[src/rtl/stream_to_vga.sv]
// stream_to_vga: pulls scaler pixels into a FIFO with credit-based requests and replays them on a VGA raster.
// Defining STREAM_TO_VGA_PATTERN_EN adds the pattern_sel input selecting a checkerboard for active video.
module stream_to_vga #(
    parameter int CHANNELS     = 3,
    parameter int CH_WIDTH     = 8,
    parameter int FIFO_DEPTH   = 16,
    parameter int PULL_LATENCY = 4,
    parameter int H_ACTIVE     = 320,
    parameter int H_FP         = 8,
    parameter int H_SYNC       = 32,
    parameter int H_BP         = 40,
    parameter int V_ACTIVE     = 240,
    parameter int V_FP         = 3,
    parameter int V_SYNC       = 4,
    parameter int V_BP         = 6
) (
    input  logic                         clk,
    input  logic                         rst,
`ifdef STREAM_TO_VGA_PATTERN_EN
    input  logic                         pattern_sel,
`endif
    input  logic [CHANNELS*CH_WIDTH-1:0] dOut,
    input  logic                         dOutValid,
    output logic                         nextDout,
    output logic                         scaler_start,
    output logic [CHANNELS*CH_WIDTH-1:0] pix_out,
    output logic                         de,
    output logic                         hsync,
    output logic                         vsync,
    output logic                         underflow
);

    localparam int DW      = CHANNELS * CH_WIDTH;
    localparam int H_TOTAL = H_ACTIVE + H_FP + H_SYNC + H_BP;
    localparam int V_TOTAL = V_ACTIVE + V_FP + V_SYNC + V_BP;
    localparam int HW      = $clog2(H_TOTAL);
    localparam int VW      = $clog2(V_TOTAL);
    localparam int AW      = $clog2(FIFO_DEPTH);
    localparam int CW      = AW + 1;
    localparam int SW      = CW + 1;
    localparam int PIXELS  = H_ACTIVE * V_ACTIVE;
    localparam int RW      = $clog2(PIXELS + 1);

    localparam logic [HW-1:0] H_LAST  = HW'(H_TOTAL - 1);
    localparam logic [HW-1:0] H_ACT   = HW'(H_ACTIVE);
    localparam logic [HW-1:0] HS_BEG  = HW'(H_ACTIVE + H_FP);
    localparam logic [HW-1:0] HS_END  = HW'(H_ACTIVE + H_FP + H_SYNC);
    localparam logic [VW-1:0] V_LAST  = VW'(V_TOTAL - 1);
    localparam logic [VW-1:0] V_ACT   = VW'(V_ACTIVE);
    localparam logic [VW-1:0] VS_BEG  = VW'(V_ACTIVE + V_FP);
    localparam logic [VW-1:0] VS_END  = VW'(V_ACTIVE + V_FP + V_SYNC);
    localparam logic [RW-1:0] REQ_MAX = RW'(PIXELS);
    localparam logic [SW-1:0] CREDITS = SW'(FIFO_DEPTH);

    if (FIFO_DEPTH < PULL_LATENCY + 2 || (FIFO_DEPTH & (FIFO_DEPTH - 1)) != 0) begin : g_bad_depth
        $error("stream_to_vga: FIFO_DEPTH must be a power of two and at least PULL_LATENCY+2");
    end

    logic [HW-1:0] r_hCnt;
    logic [VW-1:0] r_vCnt;
    logic [DW-1:0] r_mem [FIFO_DEPTH];
    logic [AW-1:0] r_wrPtr;
    logic [AW-1:0] r_rdPtr;
    logic [CW-1:0] r_count;
    logic [CW-1:0] r_outstanding;
    logic [CW-1:0] r_discard;
    logic [RW-1:0] r_reqCnt;
    logic          r_armed;
    logic          r_de;
    logic          r_hsync;
    logic          r_vsync;
    logic [DW-1:0] r_pix;
    logic          r_underflow;

    logic w_active;
    logic w_frameStart;
    logic w_credit;
    logic w_req;
    logic w_push;
    logic w_pop;

    assign w_active     = (r_hCnt < H_ACT) && (r_vCnt < V_ACT);
    assign w_frameStart = (r_hCnt == '0) && (r_vCnt == VS_BEG);
    // Words already requested but not yet returned hold a FIFO slot, so overflow cannot occur.
    assign w_credit     = ({1'b0, r_count} + {1'b0, r_outstanding}) < CREDITS;
    assign w_req        = r_armed && (r_reqCnt < REQ_MAX) && w_credit && !w_frameStart;
    assign w_push       = dOutValid && (r_discard == '0) && !w_frameStart;
    assign w_pop        = w_active && (r_count != '0);

    assign nextDout     = w_req;
    assign scaler_start = w_frameStart;
    assign pix_out      = r_pix;
    assign de           = r_de;
    assign hsync        = r_hsync;
    assign vsync        = r_vsync;
    assign underflow    = r_underflow;

`ifdef STREAM_TO_VGA_PATTERN_EN
    logic w_checker;
    assign w_checker = ((32'(r_hCnt) ^ 32'(r_vCnt)) & 32'd8) != 32'd0;
`endif

    always_ff @(posedge clk or posedge rst) begin
        if (rst) begin
            r_hCnt <= '0;
            r_vCnt <= '0;
        end else if (r_hCnt == H_LAST) begin
            r_hCnt <= '0;
            r_vCnt <= (r_vCnt == V_LAST) ? '0 : r_vCnt + VW'(1);
        end else begin
            r_hCnt <= r_hCnt + HW'(1);
        end
    end

    // In-flight words at frame start belong to the old scaler frame and are dropped on return.
    always_ff @(posedge clk or posedge rst) begin
        if (rst) begin
            r_outstanding <= '0;
            r_discard     <= '0;
            r_reqCnt      <= '0;
            r_armed       <= 1'b0;
        end else begin
            r_outstanding <= r_outstanding + CW'(w_req) - CW'(dOutValid);
            if (w_frameStart) begin
                r_discard <= r_outstanding - CW'(dOutValid);
                r_reqCnt  <= '0;
                r_armed   <= 1'b1;
            end else begin
                if (dOutValid && (r_discard != '0)) begin
                    r_discard <= r_discard - CW'(1);
                end
                if (w_req) begin
                    r_reqCnt <= r_reqCnt + RW'(1);
                end
            end
        end
    end

    always_ff @(posedge clk or posedge rst) begin
        if (rst) begin
            r_wrPtr <= '0;
            r_rdPtr <= '0;
            r_count <= '0;
        end else if (w_frameStart) begin
            r_wrPtr <= '0;
            r_rdPtr <= '0;
            r_count <= '0;
        end else begin
            if (w_push) begin
                r_wrPtr <= r_wrPtr + AW'(1);
            end
            if (w_pop) begin
                r_rdPtr <= r_rdPtr + AW'(1);
            end
            r_count <= r_count + CW'(w_push) - CW'(w_pop);
        end
    end

    always_ff @(posedge clk) begin
        if (w_push) begin
            r_mem[r_wrPtr] <= dOut;
        end
    end

    always_ff @(posedge clk or posedge rst) begin
        if (rst) begin
            r_de        <= 1'b0;
            r_hsync     <= 1'b1;
            r_vsync     <= 1'b1;
            r_pix       <= '0;
            r_underflow <= 1'b0;
        end else begin
            r_de    <= w_active;
            r_hsync <= !((r_hCnt >= HS_BEG) && (r_hCnt < HS_END));
            r_vsync <= !((r_vCnt >= VS_BEG) && (r_vCnt < VS_END));
            if (w_active && (r_count == '0) && r_armed) begin
                r_underflow <= 1'b1;
            end
            if (!w_active) begin
                r_pix <= '0;
`ifdef STREAM_TO_VGA_PATTERN_EN
            end else if (pattern_sel) begin
                r_pix <= w_checker ? '1 : '0;
`endif
            end else if (w_pop) begin
                r_pix <= r_mem[r_rdPtr];
            end else begin
                r_pix <= '0;
            end
        end
    end

endmodule

[config.mk]
export PLATFORM = ihp-sg13g2
export DESIGN_NAME = stream_to_vga
export DESIGN_NICKNAME = d
export VERILOG_FILES = /design/src/rtl/stream_to_vga.sv
export SDC_FILE = /design/constraint.sdc
export NUM_CORES = 1
export LEC_CHECK = 0
export ABC_AREA = 1
export BUFFER_PORTS_ARGS = -buffer_cell sg13g2_buf_2
export CAP_MARGIN = 20
export CORE_MARGIN = 22
export CORE_UTILIZATION = 45
export DETAILED_ROUTE_END_ITERATION = 8
export PLACE_DENSITY_LB_ADDON = 0.1
export SLEW_MARGIN = 40
export SYNTH_ARGS = -nofsm -noshare
export SYNTH_HDL_FRONTEND = slang
export SYNTH_SLANG_ARGS = --single-unit
[constraint.sdc]
create_clock -name clk -period 2.81 [get_ports clk]
set_clock_uncertainty 0.15 [all_clocks]
set_input_delay 0.843 -clock clk [delete_from_list [all_inputs] [get_ports clk]]
set_output_delay 0.843 -clock clk [all_outputs]
set_load 0.01 [all_outputs]
==> results.yml <==
sta:
  setup_viol: 0
  fin_crit_ns: 2.38
  drv_fanout: 1
  hold_viol_final: 0
  post-route-worst-setup-slack_ns: 0.429
  worst-slew-pin-transition_ns: 0.584
  fin_crit_sh_pct: 84.7
  rsz0062_at_grt: "no"
  maxSlewViolCount: 0
  tns_ns: 0
  relSlewSlack_pct: 76.7
  fmax_mhz: 420
global_route:
  grt_max_degree: 17
  antenna_found_initial: 3
  grt_use_total_pct: 9.54
  overflow: 0
  grt_first_pass_wirelength_um: 130000
  grt_pass1_vias: 18100
cells_and_area:
  layout-drive-gt1-share_pct: 7.62
  fillers: 4995
  multiInputGateArea_um2: 13700
  diodes: 0
  area_delta_synth_final_pct: 16.1
  final_util_pct: 52.6
  regArea_um2: 23000
  fin_cells: 3019
  fin_nets: 3042
pwr:
  intPower_mw: 16.3
  power.switching_mw: 5.40
  powerDensity_nw_per_um2: 461
  pwr-share-clk_pct: 28.8
  p_seq_share_pct: 51.3
  ir_drop_mv: 17.5
  finalPower_mw: 21.7
  p_leak_nw: 2920
  switching_share_pct: 24.9
  pwr-share-comb_pct: 19.9
die:
  coreArea_um2: 89600
  start_util_pct: 45.3
  num_rows: 79
  die_h_um: 344
  taps: 0
  io_pins: 57
  die_x_um: 344
  die-area_um2: 119000
drt:
  drcViolationCount: 0
  wl_per_cell_um: 28.7
  wl_um: 86700
  via_per_inst: 5.89
  dr.pass1.iters: 4
  vias: 17800
  drtIter0Drc: 795
  drtAntennaViolNets: 0
clock_tree:
  clock_path_buffers: 3
  cts_setup_buffers: 0
  cts_inserted_buffers: 76
  clkLatencyLatePin_ns: 0.32
  htree_num_levels: 4
  cts_tree: "done"
  cts_root_buf: "buf_16"
  path_clk_slew_ns: 0.02
  cts_hold_buffers: 0
  clock_sinks: 470
  ctsResizeCount: 0
placed_design:
  dpl.hpwl_um: 65800
  gp_congestion: 0.471
  post-place-ws_ns: 0.193
  dp_cells: 2937
  io_buffers: 56
status:
  status: "complete, but fails checks"
  failed_checks: "max-fanout violations"
run:
  drv_cap: 0
synthesis:
  synthesis.area_um2: 40600
  syn_avg_cell_area_um2: 16.6
  ys_seq_area_share_pct: 56.7
  synth-seq-cells: 470
  ys_types: 33
  yosys_warnings: 1
  synthCells: 2447
critical_path:
  crit_path_max_fanout: 6
  cp-end-kind: "output pin"
  max_stage_delay_ns: 0.22
  crit_type: "register to output pin"
  cp-start-kind: "register"
  cp.required_ns: 1.82
  slowest_stage: "nand2_1"
  critPathBufInv: 3
  arrival_ns: 1.39
  cp_top_family: "simple AND/OR/NAND/NOR gates"
  cp_cell_sequence: "inv_1 -> nand3_1 -> nor3_1 -> nand2_1 -> inv_2 -> nor2_1 -> buf_2"
worst_hold_path:
  min_path_type: "register to register"
-- worst reg2reg max path, stage delays in order, from the launching register on --
cell,delay (ns)
dfrbpq_1,0.28
buf_1,0.23
buf_1,0.19
buf_1,0.26
buf_1,0.24
buf_1,0.21
a21oi_1,0.11
o21ai_1,0.06
nand3_1,0.09
a21oi_1,0.12
nor3_1,0.08
-- power groups by stage --
stage / Clock (mW) / Combinational, mW / Sequential [mW]
detailed placement: 0 / 4.28 / 11.2
global route: 6.55 / 4.86 / 11.2
global placement: 0 / 4.27 / 11.2
CTS: 6.30 / 4.32 / 11.1
finish: 6.25 / 4.31 / 11.1
floorplan: 0 / 2.73 / 11.1
-- flip-flops by register name, summed over array words and instances, names as in the netlist --
signal,cells
r_mem,384
pix_out,24
r_reqCnt,17
r_hCnt,9
r_vCnt,8
r_count,5
r_discard,5
r_outstanding,5
r_rdPtr,4
r_wrPtr,4
de,1
hsync,1
r_armed,1
underflow,1
vsync,1
-- Yosys cell counts, drive strengths merged --
cell | instances | area [µm²]
nand4 | 6 | 65.3
nor2 | 184 | 1370
and2 | 4 | 36.3
buf | 224 | 2770
nand2 | 371 | 2760
nand2b | 8 | 72.6
xor2 | 2 | 29.0
mux2 | 24 | 435
nor3 | 51 | 521
nor4 | 2 | 32.7
a21oi | 346 | 3140
a21o | 3 | 38.1
dfrbpq | 470 | 23000
nand3b | 6 | 76.2
xnor2 | 14 | 203
inv | 205 | 1130
tiehi | 1 | 7.26
o21ai | 381 | 3460
nor2b | 10 | 94.3
a22oi | 31 | 336
a221oi | 9 | 131
nand3 | 95 | 862
-- logic make-up (layout without fill, tap and decap cells) --
group	count (synthesis)	in the layout	share of synthesized area (%)
other	1	384	0.0179
and+or+nand+nor	737	737	14.5
muxes	24	24	1.07
buffers and inverters	429	618	9.61
AOI/OAI and AO/OA	770	770	17.5
xor gates and xnor gates	16	16	0.572
DFF	470	470	56.7
-- cell usage in the layout (no fill, tap or decap), types with 81 or more instances in the layout --
cell type  instances
dfrbpq_1         470
tiehi            384
o21ai_1          381
nand2_1          353
a21oi_1          345
buf_1            229
inv_1            198
nor2_1           174
nand3_1           95
buf_16            81
-- metal layers --
layer   up-vias  GRT usage, %  routed length (µm)
Metal4        4        0.0469                2100
Metal3      325          16.5               41100
Metal2     8226          22.2               43400
Metal5        -             0                   7
Metal1     9235             -                   -
-- cell type report --
class / count / area share (%)
sequential: 470 / 48.9
multi-input combinational: 1547 / 29.0
inverter: 205 / 2.40
clock buffer: 81 / 7.80
tie: 384 / 5.91
clock inverter: 1 / 0.0154
timing repair buffer: 331 / 6.01
-- stage by stage --
| step | cell area [µm²] | hold slack (ns) |
|---|---|---|
| after floorplan | 43400 | 0.0868 |
| after global placement | 43400 | 0.102 |
| after detailed placement | 43400 | 0.107 |
| after CTS | 47100 | 0.114 |
| after global routing | 47100 | 0.138 |
| final | 47100 | 0.112 |
-- final timing paths --
path	startpoint	endpoint	slack (ns)	cells past startpoint
max in group asynchronous	rst	r_reqCnt[3]	1.17	4
worst min-delay path	r_hCnt[0]	r_hCnt[0]	0.11	1
worst max-delay path	r_hCnt[5]	nextDout	0.43	7
worst max register to register	r_rdPtr[0]	pix_out[9]	0.63	10
worst min register to register	r_hCnt[0]	r_hCnt[0]	0.11	1
min in group asynchronous	rst	r_vCnt[2]	0.79	2
No activity file was read; power rests on OpenSTA's default activity.
